<file path="src/rtl/idu_hazard_ctrl_pkg.sv">
// rtl/idu_hazard_ctrl_pkg.sv - shared types for the decode issue/hazard controller
package idu_hazard_ctrl_pkg;

  localparam int NUM_GPR = 32;
  localparam int GPR_AW  = 5;

  typedef struct packed {
    logic              rs1;
    logic [GPR_AW-1:0] rs1_addr;
    logic              rs2;
    logic [GPR_AW-1:0] rs2_addr;
    logic              rd;
    logic [GPR_AW-1:0] rd_addr;
    logic              div;
    logic              load;
    logic              store;
    logic              legal;
  } idu0_out_t;

  typedef enum logic {
    DIV_IDLE = 1'b0,
    DIV_BUSY = 1'b1
  } div_state_e;

endpackage

</file>
<file path="src/rtl/idu_scoreboard.sv">
// rtl/idu_scoreboard.sv - 32-entry pending-write scoreboard, one set and two clear ports
module idu_scoreboard
  import idu_hazard_ctrl_pkg::*;
(
  input  logic               clk,
  input  logic               rst_n,
  input  logic               set_en,
  input  logic [GPR_AW-1:0]  set_addr,
  input  logic               clr0_en,
  input  logic [GPR_AW-1:0]  clr0_addr,
  input  logic               clr1_en,
  input  logic [GPR_AW-1:0]  clr1_addr,
  input  logic [GPR_AW-1:0]  rd0_addr,
  input  logic [GPR_AW-1:0]  rd1_addr,
  output logic               rd0_data,
  output logic               rd1_data,
  output logic [NUM_GPR-1:0] sb
);

  logic [NUM_GPR-1:0] set_mask;
  logic [NUM_GPR-1:0] clr_mask;
  logic [NUM_GPR-1:0] sb_next;

  // x0 never has a pending write, so bit 0 is masked out of both sides
  always_comb begin
    set_mask = '0;
    clr_mask = '0;
    if (set_en)  set_mask[set_addr]  = 1'b1;
    if (clr0_en) clr_mask[clr0_addr] = 1'b1;
    if (clr1_en) clr_mask[clr1_addr] = 1'b1;
    set_mask[0] = 1'b0;
    clr_mask[0] = 1'b0;
    sb_next = (sb & ~clr_mask) | set_mask;
  end

  always_ff @(posedge clk or negedge rst_n) begin
    if (!rst_n) sb <= '0;
    else        sb <= sb_next;
  end

  assign rd0_data = sb[rd0_addr];
  assign rd1_data = sb[rd1_addr];

  always @(posedge clk) begin
    if (rst_n) assert ((set_mask & clr_mask) == '0);
  end

endmodule

</file>
<file path="src/rtl/idu_hazard_ctrl.sv">
// rtl/idu_hazard_ctrl.sv - decode issue control: RAW/WAW scoreboard, divider FSM, mem-op limit
module idu_hazard_ctrl
  import idu_hazard_ctrl_pkg::*;
#(
  parameter int MAX_MEM_OPS = 4,
  parameter int CNT_W       = 4
) (
  input  logic               clk,
  input  logic               rst_n,
  input  idu0_out_t          idu0_out,
  input  logic               idu0_valid,
  input  logic               flush,
  input  logic               div_wb_valid,
  input  logic [GPR_AW-1:0]  div_wb_rd,
  input  logic               lsu_done,
  input  logic               lsu_wb_valid,
  input  logic [GPR_AW-1:0]  lsu_wb_rd,
  output logic               pipe_stall,
  output logic               issue_valid,
  output logic               div_busy,
  output logic [CNT_W-1:0]   mem_cnt,
  output logic [NUM_GPR-1:0] scoreboard
);

  localparam logic [CNT_W-1:0] MEM_MAX = CNT_W'(MAX_MEM_OPS);

  div_state_e div_state, div_state_next;
  logic [CNT_W-1:0] mem_cnt_next;
  logic rs1_pend, rs2_pend;
  logic raw, waw, struct_haz;
  logic mem_op, mem_inc, sb_set;
  logic legal_unused;

  // Illegal instructions issue normally; traps are raised downstream
  assign legal_unused = idu0_out.legal;

  idu_scoreboard u_sb (
    .clk       (clk),
    .rst_n     (rst_n),
    .set_en    (sb_set),
    .set_addr  (idu0_out.rd_addr),
    .clr0_en   (div_wb_valid),
    .clr0_addr (div_wb_rd),
    .clr1_en   (lsu_wb_valid),
    .clr1_addr (lsu_wb_rd),
    .rd0_addr  (idu0_out.rs1_addr),
    .rd1_addr  (idu0_out.rs2_addr),
    .rd0_data  (rs1_pend),
    .rd1_data  (rs2_pend),
    .sb        (scoreboard)
  );

  assign div_busy = (div_state == DIV_BUSY);
  assign mem_op   = idu0_out.load | idu0_out.store;

  // No writeback bypass: a clearing writeback still stalls its own cycle
  assign raw = (idu0_out.rs1 && idu0_out.rs1_addr != '0 && rs1_pend) ||
               (idu0_out.rs2 && idu0_out.rs2_addr != '0 && rs2_pend);
  assign waw = idu0_out.rd && idu0_out.rd_addr != '0 && scoreboard[idu0_out.rd_addr];
  assign struct_haz = (idu0_out.div && div_busy) || (mem_op && mem_cnt == MEM_MAX);

  assign pipe_stall  = idu0_valid && !flush && (raw || waw || struct_haz);
  assign issue_valid = idu0_valid && !flush && !pipe_stall;

  assign sb_set  = issue_valid && idu0_out.rd && idu0_out.rd_addr != '0 &&
                   (idu0_out.div || idu0_out.load);
  assign mem_inc = issue_valid && mem_op;

  always_comb begin
    div_state_next = div_state;
    case (div_state)
      DIV_IDLE: if (issue_valid && idu0_out.div) div_state_next = DIV_BUSY;
      DIV_BUSY: if (div_wb_valid)                div_state_next = DIV_IDLE;
      default:                                   div_state_next = DIV_IDLE;
    endcase
  end

  always_comb begin
    mem_cnt_next = mem_cnt;
    if (mem_inc && !lsu_done) begin
      if (mem_cnt != MEM_MAX) mem_cnt_next = mem_cnt + CNT_W'(1);
    end else if (lsu_done && !mem_inc) begin
      if (mem_cnt != '0) mem_cnt_next = mem_cnt - CNT_W'(1);
    end
  end

  always_ff @(posedge clk or negedge rst_n) begin
    if (!rst_n) begin
      div_state <= DIV_IDLE;
      mem_cnt   <= '0;
    end else begin
      div_state <= div_state_next;
      mem_cnt   <= mem_cnt_next;
    end
  end

  always @(posedge clk) begin
    if (rst_n) begin
      assert (!(div_wb_valid && div_state == DIV_IDLE));
      assert (!(lsu_done && !mem_inc && mem_cnt == '0));
    end
  end

endmodule

</file>
<file path="config.mk">
export PLATFORM = asap7
export DESIGN_NAME = idu_hazard_ctrl
export DESIGN_NICKNAME = d
export VERILOG_FILES = /design/src/rtl/idu_hazard_ctrl_pkg.sv /design/src/rtl/idu_scoreboard.sv /design/src/rtl/idu_hazard_ctrl.sv
export SDC_FILE = /design/constraint.sdc
export NUM_CORES = 1
export LEC_CHECK = 0
export BUFFER_PORTS_ARGS = -buffer_cell BUFx2_ASAP7_75t_R
export CAP_MARGIN = 30
export CORE_ASPECT_RATIO = 1.5
export CORE_MARGIN = 2.5
export CORE_UTILIZATION = 45
export CORNER = BC
export CTS_BUF_LIST = BUFx2_ASAP7_75t_R
export DETAILED_ROUTE_END_ITERATION = 10
export GPL_ROUTABILITY_DRIVEN = 0
export PLACE_DENSITY = 0.69
export SYNTH_ARGS = -nofsm -noshare
export SYNTH_HDL_FRONTEND = slang
export SYNTH_HIERARCHICAL = 1
export SYNTH_MINIMUM_KEEP_SIZE = 0
export SYNTH_SLANG_ARGS = --single-unit
export TNS_END_PERCENT = 30
</file>
<file path="constraint.sdc">
# times in ps, capacitances in fF
create_clock -name clk -period 877 [get_ports clk]
set_input_delay 175.4 -clock clk [delete_from_list [all_inputs] [get_ports clk]]
set_output_delay 175.4 -clock clk [all_outputs]
set_load 10 [all_outputs]
</file>
-- Yosys cells after proc, flatten, opt, wreduce, memory -nomap -nowiden
Cells that the tools add are included.
Widths: inputs -> output; s select.
- input bits: 39
- register bits after elaboration: 37
- memories kept: 0
- latch bits: 0
- memory bits (writable): 0
- word-level logic and storage cells: 81
- ROM bits: 0
- output and inout bits: 39
- mux-type cells: 22
- add/subtract/negate cells: 2
- bitwise gates (word level): 6
- order comparisons: 8
- div/mod/pow operators: 0
- eq/ne operators: 3
- reductions and logical operators: 37
- shift operators: 0
- multipliers: 0
- operators with widths (operator ; number):
    $mux 32 ; 3
    $or 32x32->32 ; 2
    $and 32x32->32 ; 1
    $not 32->32 ; 1
    $lt 5x6->1 const B ; 5
    $logic_and 1x1->1 ; 21
    $mux 4 ; 4
    $bmux 1 s5 ; 3
    $demux 1 s5 ; 3
    $ge 5x1->1 const B ; 3
    $reduce_bool 5->1 ; 3
    $mux 1 ; 8
    $logic_or 1x1->1 ; 5
    $add 4x1->4 const B ; 1
    $eq 4x3->1 const B ; 1
    $logic_not 1->1 ; 4
    $ne 4x3->1 const B ; 1
    $reduce_bool 2->1 ; 2
    $reduce_bool 4->1 ; 1
    $sub 4x1->4 const B ; 1
    $reduce_and 3->1 ; 1
    $ne 2x1->1 const B ; 1
    $pmux 1 s2 ; 1
    $not 1->1 ; 1
    $or 1x1->1 ; 1

-- Logic depth before layout (Yosys ltp)
Gate-level depths: netlist of the first run.
- word-level depth: 14
- depth in mapped cells: 14
- gate-level depth less buffers: 13

-- By module
Netlist of the first run, hierarchy kept.
- by module, submodules not included (module ; cells an instance ; times used ; area each (µm²) ; seq. area each (µm²)):
    idu_scoreboard ; 303 ; 1 ; 36.873 ; 11.751
    idu_hazard_ctrl ; 117 ; 1 ; 12.830 ; 1.895

-- Worst setup path before layout of the first run
Ideal clock, no wire load.
- path kind: input port to output port
- from: input port idu0_out[17] in the netlist's numbering
- to: output port issue_valid
- arrival: 394.4 ps
- path buffers: 1
- required time: 701.6 ps
- slack: 307.2 ps
- cell stages on the path: 10
- path through: BUFx6f NAND2x1 OA211x2 AO21x1 OR5x1 OA211x2 AND3x1 OR3x1 INVx1 AND4x1
- cells in the longest elaborated chain, start to end: 9
- elaborated cells between the ends (all ways): 11
- those cells by class: mux: 2; reduce/logical: 9
- RTL lines (element ; line ; RTL):
    start: declaration ; idu_hazard_ctrl.sv:10 ; input idu0_out_t idu0_out,
    $bmux 1 s5 ; idu_scoreboard.sv:41 ; assign rd0_data = sb[rd0_addr];
    $mux 1 (implied by the code) ; idu_scoreboard.sv:41 ;
    via rs1_pend ; idu_hazard_ctrl.sv:29 ; logic rs1_pend, rs2_pend;
    $logic_and 1x1->1 ; idu_hazard_ctrl.sv:57 ; assign raw = (idu0_out.rs1 && idu0_out.rs1_addr != '0 && rs1_pend) ||
    $logic_or 1x1->1 ; idu_hazard_ctrl.sv:57 ;
    $logic_or 1x1->1 (2 in a row) ; idu_hazard_ctrl.sv:62 ; assign pipe_stall = idu0_valid && !flush && (raw || waw || struct_haz);
    $logic_and 1x1->1 ; idu_hazard_ctrl.sv:62 ;
    $logic_not 1->1 ; idu_hazard_ctrl.sv:63 ; assign issue_valid = idu0_valid && !flush && !pipe_stall;
    $logic_and 1x1->1 ; idu_hazard_ctrl.sv:63 ;
    end: declaration ; idu_hazard_ctrl.sv:19 ; output logic issue_valid,
The timed path passes the listed nets, and every way through them passes these cells. The select of a mux whose other input is x is not followed.

-- Worst setup path in the final report of the first run
Ends and elaborated chain as after synthesis.

==> flow_metrics.tcl, run 1 <==
set metrics [dict create \
    final_cell_mix "INVx1, BUFx2, AND3x1, DFFASRHQNx1, TIEHIx1" \
    power.density_nw_per_um2 3400 \
    fin_crit_sh 0.717 \
    dpl_cell_area_um2 57.2 \
    clock_path_buffers 2 \
    setup_violations 0 \
    drcViolationCount 0 \
    die_w_um 13.6 \
    crit_family "simple AND/OR/NAND/NOR gates" \
    clk_latency_ps 41 \
    cts_resized 0 \
    core_um2 106 \
    cts_buffers 5 \
    crit_start "idu0_out[17]" \
    r2r_start "u_sb/sb[24]" \
    areaGrowthSynthToFinish_pct 16.3 \
    io_pins 78 \
    synth_xor_area_frac 0.0106 \
    grt_first_pass_wirelength_mm 2.08 \
    viasPerCell 7.09 \
    routedWlPerCell_um 2.32 \
    max_freq_ghz 1.59 \
    crit_cells 11 \
    relSlewSlack 0.623 \
    status "complete, no violations" \
    wl_m4_um 147 \
    avgSynthCellArea_um2 0.118 \
    ir_drop_mv 1.08 \
    cp.required_ps 702 \
    clk_pin_slew_ps 27 \
    cts_tree "built" \
    synth_comb_area_leader "compound AO/OA/AOI/OAI gates" \
    ant_nets 0 \
    wl_m2_um 455 \
    layout_commonest_cell "INVx1" \
    path_cells "BUFx2 > NOR2x1 > AO21x1 > AO32x1 > OR5x1 > OA211x2 > AND3x1 > OR3x1 > INVx1 > AND4x1 > BUFx2" \
    fin_skew_ps 4.68 \
    power_frac_comb 0.532 \
    pwr-share-seq 0.306 \
    worstSetupPathType "primary input to primary output" \
    reg2regPathDepth 12 \
    initialDrtViolationCount 119 \
    rsz0062_at_grt "no" \
    dieArea_um2 243 \
    postCtsSetupBuffers 0 \
    port_buffers 75 \
    synth.cell_area_um2 49.7 \
    grt_max_degree 37 \
    htree_levels 2 \
    drv_slew 0 \
    crit_buf_inv 3 \
    num_antenna_cells 0 \
    path_max_fanout 30 \
    ctsHoldBuffers 0 \
    hpwl_mm 1.18 \
    cts_sinks 36 \
    crit_arrival_ps 453 \
    p_leak_nw 32.0 \
    grt_use_total 0.0680 \
    reg2reg_slack_ps 520 \
    swShare 0.510 \
    yosysWarningCount 33 \
    maxCapViolCount 0 \
    p_sw_uw 100 \
    synthCells 420 \
    crit_slowest_cell "BUFx2" \
    via_count 4310 \
    critPathMaxStageDelay_ps 42 \
    fin_area_um2 57.8 \
    synthSimpleGateAreaFrac 0.255 \
    num_rows 46 \
    critPathCaptureType "primary output" \
    synth_cell_types 33 \
    timing.final.crit_period_ps 628 \
    finalNetCount 555 \
    synthAdderAreaFrac 0.00411 \
    cts-root-buf "BUFx2" \
    dr_wl_m3_um 743 \
    first_pass_iters 4 \
    synth_seq_cells 36 \
    synth-compound-area-share 0.336 \
    grt_overflow 0 \
    fin_util 0.546 \
    worstReg2RegEnd "u_sb/sb[31]" \
    tns_ps 0 \
    hold_viol_final 0 \
    p_total_uw 197 \
    die_h_um 17.9 \
    drive_above_1_share 0.283 \
    start_util 0.469 \
    grt_pass1_vias 3959 \
    clockPowerShare 0.162 \
    p_int_uw 96.3 \
    seq_area_frac_synth 0.275 \
    wirelength_mm 1.41 \
    tightest_slew_ps 120 \
    cp_common_cell "BUFx2" \
    critPathLaunchType "primary input" \
    endpoint "issue_valid" \
    hp-class "register to register" \
]
[through the flow]
step                hold slack (ps)  worst slack (ps)  cells
floorplan                      40.5               307    454
global placement               42.6               252    600
detailed placement             42.7               253    600
CTS                            42.8               253    608
global route                   43.9               243    608
finish                         42.1               249    608
[power by group through the flow]
stage | logic [mW] | clock network [mW] | registers [mW]
global placement | 0.104 | 0 | 0.0614
detailed placement | 0.105 | 0 | 0.0617
global route | 0.109 | 0.0343 | 0.0608
floorplan | 0.0843 | 0 | 0.0604
finish | 0.105 | 0.0319 | 0.0602
CTS | 0.105 | 0.0325 | 0.0602
[layer usage]
metal,track usage,part of all wire
M2,0.125,0.32
M3,0.151,0.53
M4,0.0281,0.10
M5,0.0227,0.046
M6,0,0
M7,0,0
[cells by family (layout without fill, tap and decap cells)]
group                      Yosys count  after routing
buffers and inverters              106            168
other                                3             37
xor gates and xnor gates             3              3
DFF                                 36             36
AOI/OAI and AO/OA                  132            132
adders and majority gates            1              1
and+or+nand+nor                    139            139
[flip-flops by register name, summed over array words and instances (netlist names)]
register / count
div_busy: 1
u_sb/sb: 31
mem_cnt: 4
[cell type report]
cell class / instances / area (um2)
Fill cell: 642 / 48.2
Multi-Input combinational cell: 275 / 30.1
Sequential cell: 36 / 13.6
Timing Repair Buffer: 75 / 5.47
Inverter: 85 / 3.73
Tap cell: 92 / 2.68
Tie cell: 37 / 1.62
Clock buffer: 5 / 0.365
Clock inverter: 3 / 0.233
[cells in the mapped netlist]
cell type / count / area, um2
AND2x2: 21 / 1.84
AND3x1: 43 / 3.76
AND4x1: 3 / 0.306
AO21x1: 22 / 1.92
AO222x2: 3 / 0.525
AO22x1: 29 / 3.81
AO32x1: 5 / 0.583
AO32x2: 1 / 0.131
AOI221x1: 5 / 1.02
AOI22x1: 31 / 4.52
BUFx12f: 1 / 0.262
BUFx2: 14 / 1.02
BUFx4f: 1 / 0.117
BUFx6f: 5 / 0.729
DFFASRHQNx1: 36 / 13.6
FAx1: 1 / 0.204
INVx1: 84 / 3.67
INVx2: 1 / 0.0583
NAND2x1: 27 / 2.36
NAND3x1: 1 / 0.160
NOR2x1: 14 / 1.22
NOR3x1: 1 / 0.160
OA211x2: 28 / 3.27
OA21x2: 4 / 0.408
OA22x2: 1 / 0.146
OAI21x1: 3 / 0.350
OR2x2: 4 / 0.350
OR3x1: 9 / 0.787
OR4x1: 11 / 1.12
OR5x1: 5 / 0.583
TIEHIx1: 2 / 0.0875
TIELOx1: 1 / 0.0437
XNOR2x1: 3 / 0.525
[worst min-delay path by stage]
stage                from          to  slack (ps)  depth (start not counted)
2_1_floorplan  mem_cnt[3]  mem_cnt[3]          40                          1
3_3_place_gp   mem_cnt[3]  mem_cnt[3]          43                          1
3_5_place_dp   mem_cnt[3]  mem_cnt[3]          43                          1
4_1_cts        mem_cnt[3]  mem_cnt[3]          43                          1
5_1_grt        mem_cnt[3]  mem_cnt[3]          44                          1
6_report       mem_cnt[3]  mem_cnt[3]          42                          1
Power figures use the tool's default switching activity.
==> inputs of run 2 (changes only) <==
- ABC_AREA: default -> 1
- PLACE_DENSITY: 0.69 -> 0.68
- clock period: 877 -> 590 ps (I/O delays scaled with it)
==> run 2 against run 1 <==
Sequential cell count is the same. Synthesized area grew 16%. Critical path depth grew 4. Clock power grew 24%. Largest power group unchanged. Clock-buffer cell count is the same. Worst setup slack lost 150 ps. Sequential power grew 58%. Die area grew 11%. First-iteration DRC count grew 2.5%. Combinational power grew 110%. Highest routed layer unchanged.
==> flow_metrics.tcl, run 2 <==
set metrics [dict create \
    routedWlPerCell_um 2.27 \
    path_max_fanout 17 \
    areaGrowthSynthToFinish_pct 12.4 \
    fin_skew_ps 3.14 \
    critPathCaptureType "primary output" \
    final_cell_mix "NAND2x1, BUFx2, INVx1, OAI21x1, AOI21x1" \
    cts-root-buf "BUFx2" \
    first_pass_iters 4 \
    clk_latency_ps 38 \
    viasPerCell 6.86 \
    synth_common_cells "NAND2x1, INVx1, OAI21x1" \
    cts_buffers 5 \
    rsz0062_at_grt "no" \
    grt_overflow 0 \
    clock_path_buffers 2 \
    p_leak_nw 35.7 \
    synth_cell_types 39 \
    timing.final.crit_period_ps 489 \
    fin_crit_sh 0.829 \
    power.density_nw_per_um2 5410 \
    grt_pass1_vias 4478 \
    die_h_um 18.9 \
    hold_viol_final 0 \
    ctsHoldBuffers 0 \
    ir_drop_mv 1.24 \
    die_w_um 14.3 \
    maxCapViolCount 0 \
    worstReg2RegEnd "u_sb/sb[23]" \
    cts_sinks 36 \
    fin_area_um2 65.0 \
    port_buffers 75 \
    reg2reg_slack_ps 261 \
    setup_slack_ps 101 \
    tns_ps 0 \
    core_um2 124 \
    async_reset_ff_frac 1.00 \
    dieArea_um2 269 \
    start_util 0.467 \
    worstSetupPathType "primary input to primary output" \
    ys.flop_type "DFFASRHQNx1" \
    dpl_cell_area_um2 64.7 \
    wirelength_mm 1.57 \
    synth_area_leaders "DFFASRHQNx1, NAND2x1, OAI21x1, AOI21x1, AO32x1" \
    largest_reg_flops 31 \
    grt_first_pass_wirelength_mm 2.41 \
    max_freq_ghz 2.05 \
    cp.required_ps 472 \
    hp-class "register to register" \
    yosysMostFrequentCell "NAND2x1" \
    yosys.area.top_type_share 0.236 \
    fillers 755 \
    regArea_um2 13.6 \
    drcViolationCount 0 \
    grt_use_total 0.0690 \
    hpwl_mm 1.28 \
    io_pins 78 \
    fin_util 0.525 \
    setup_violations 0 \
    p_int_uw 159 \
    cts_tree "built" \
    yosysWarningCount 33 \
    critPathLaunchType "primary input" \
    tightest_slew_ps 138 \
    via_count 4739 \
    reg2regPathDepth 14 \
    min_from "div_busy" \
    num_rows 50 \
    r2r_start "u_sb/sb[16]" \
    synthCells 502 \
    avgSynthCellArea_um2 0.115 \
    drv_slew 0 \
    p_sw_uw 193 \
    swShare 0.548 \
    multiInputGateArea_um2 37.1 \
    synth_seq_cells 36 \
    relSlewSlack 0.570 \
    clk_pin_slew_ps 22 \
    whs_path_depth 2 \
    htree_levels 2 \
    top_register "u_sb/sb" \
    whs_endpoint "div_busy" \
    pwr-share-seq 0.271 \
    finalNetCount 633 \
    status "complete, no violations" \
    p_total_uw 352 \
    layout_commonest_cell "NAND2x1" \
    clockPowerShare 0.113 \
    pre_cts_ws_ps 105 \
    grt_max_degree 37 \
    ant_nets 0 \
    cts_resized 0 \
    initialDrtViolationCount 122 \
    seq_area_frac_synth 0.236 \
    num_antenna_cells 0 \
    postCtsSetupBuffers 0 \
    power_frac_comb 0.617 \
    netlist.top_cell.by_area "DFFASRHQNx1" \
    synth.cell_area_um2 57.9 \
    drive_above_1_share 0.213 \
    crit_arrival_ps 371 \
]
[run 2: changes by cell type after synthesis, moves of 27 or more]
cell | previous run | this run
AO22x1 | 29 | 0
AOI21x1 | 0 | 46
AOI22x1 | 31 | 0
NAND2x1 | 27 | 114
OA211x2 | 28 | 1
OAI21x1 | 3 | 48
[run 2: how the worst max path moves through the flow]
stage                  from         end  cells after the start
5_1_grt        idu0_out[16]  pipe_stall                     15
3_5_place_dp   idu0_out[16]  pipe_stall                     15
6_report       idu0_out[16]  pipe_stall                     15
3_3_place_gp   idu0_out[16]  pipe_stall                     15
4_1_cts        idu0_out[16]  pipe_stall                     15
2_1_floorplan  idu0_out[18]  pipe_stall                     13
[run 2: logic make-up (layout without fill, tap and decap cells)]
group / after synthesis / in the layout / share of synthesized area
xor gates and xnor gates: 4 / 4 / 0.0116
buffers and inverters: 105 / 160 / 0.121
DFF: 36 / 36 / 0.236
and+or+nand+nor: 217 / 217 / 0.353
other: 3 / 37 / 0.00227
AOI/OAI and AO/OA: 136 / 136 / 0.273
adders and majority gates: 1 / 1 / 0.00353
[run 2: layout make-up]
| class | count | area share |
|---|---|---|
| multi-input cells | 358 | 0.571 |
| flip-flops and latches | 36 | 0.210 |
| repair buffers | 76 | 0.0854 |
| inverters | 79 | 0.0587 |
| well taps | 100 | 0.0448 |
| tie cells | 37 | 0.0249 |
| clock buffers | 5 | 0.00560 |
[run 2: power by group through the flow]
| stage | Sequential (mW) | Combinational (mW) | Clock (mW) |
|---|---|---|---|
| global route | 0.0963 | 0.225 | 0.0421 |
| global placement | 0.0970 | 0.216 | 0 |
| floorplan | 0.0954 | 0.184 | 0 |
| finish | 0.0952 | 0.217 | 0.0396 |
| CTS | 0.0953 | 0.218 | 0.0399 |
| detailed placement | 0.0974 | 0.217 | 0 |
[run 2: metrics by stage]
stage               hold WS [ps]  instances
finish                      50.4        691
global route                51.2        691
CTS                         49.5        691
detailed placement          49.0        686
global placement            48.6        686
floorplan                   45.6        536
[run 2: worst max-delay path: stages]
cell and delay, ps:
BUFx2 38, INVx5 22, NAND2x1 19, AOI21x1 10, OAI21x1 15, AOI21x1 9
OAI21x1 13, NAND2x2 6, AND2x2 15, OAI21x1 6, INVx1 7, OR4x2 35
NOR2x2 12, NOR2x1 8, BUFx2 26
[run 2: routing by layer]
metal,wire length (um),vias to the layer above,GRT usage
M7,0,-,0
M6,0,0,0
M5,65,0,0.0212
M4,153,64,0.0231
M3,851,324,0.159
M2,499,2568,0.127
M1,-,1783,-
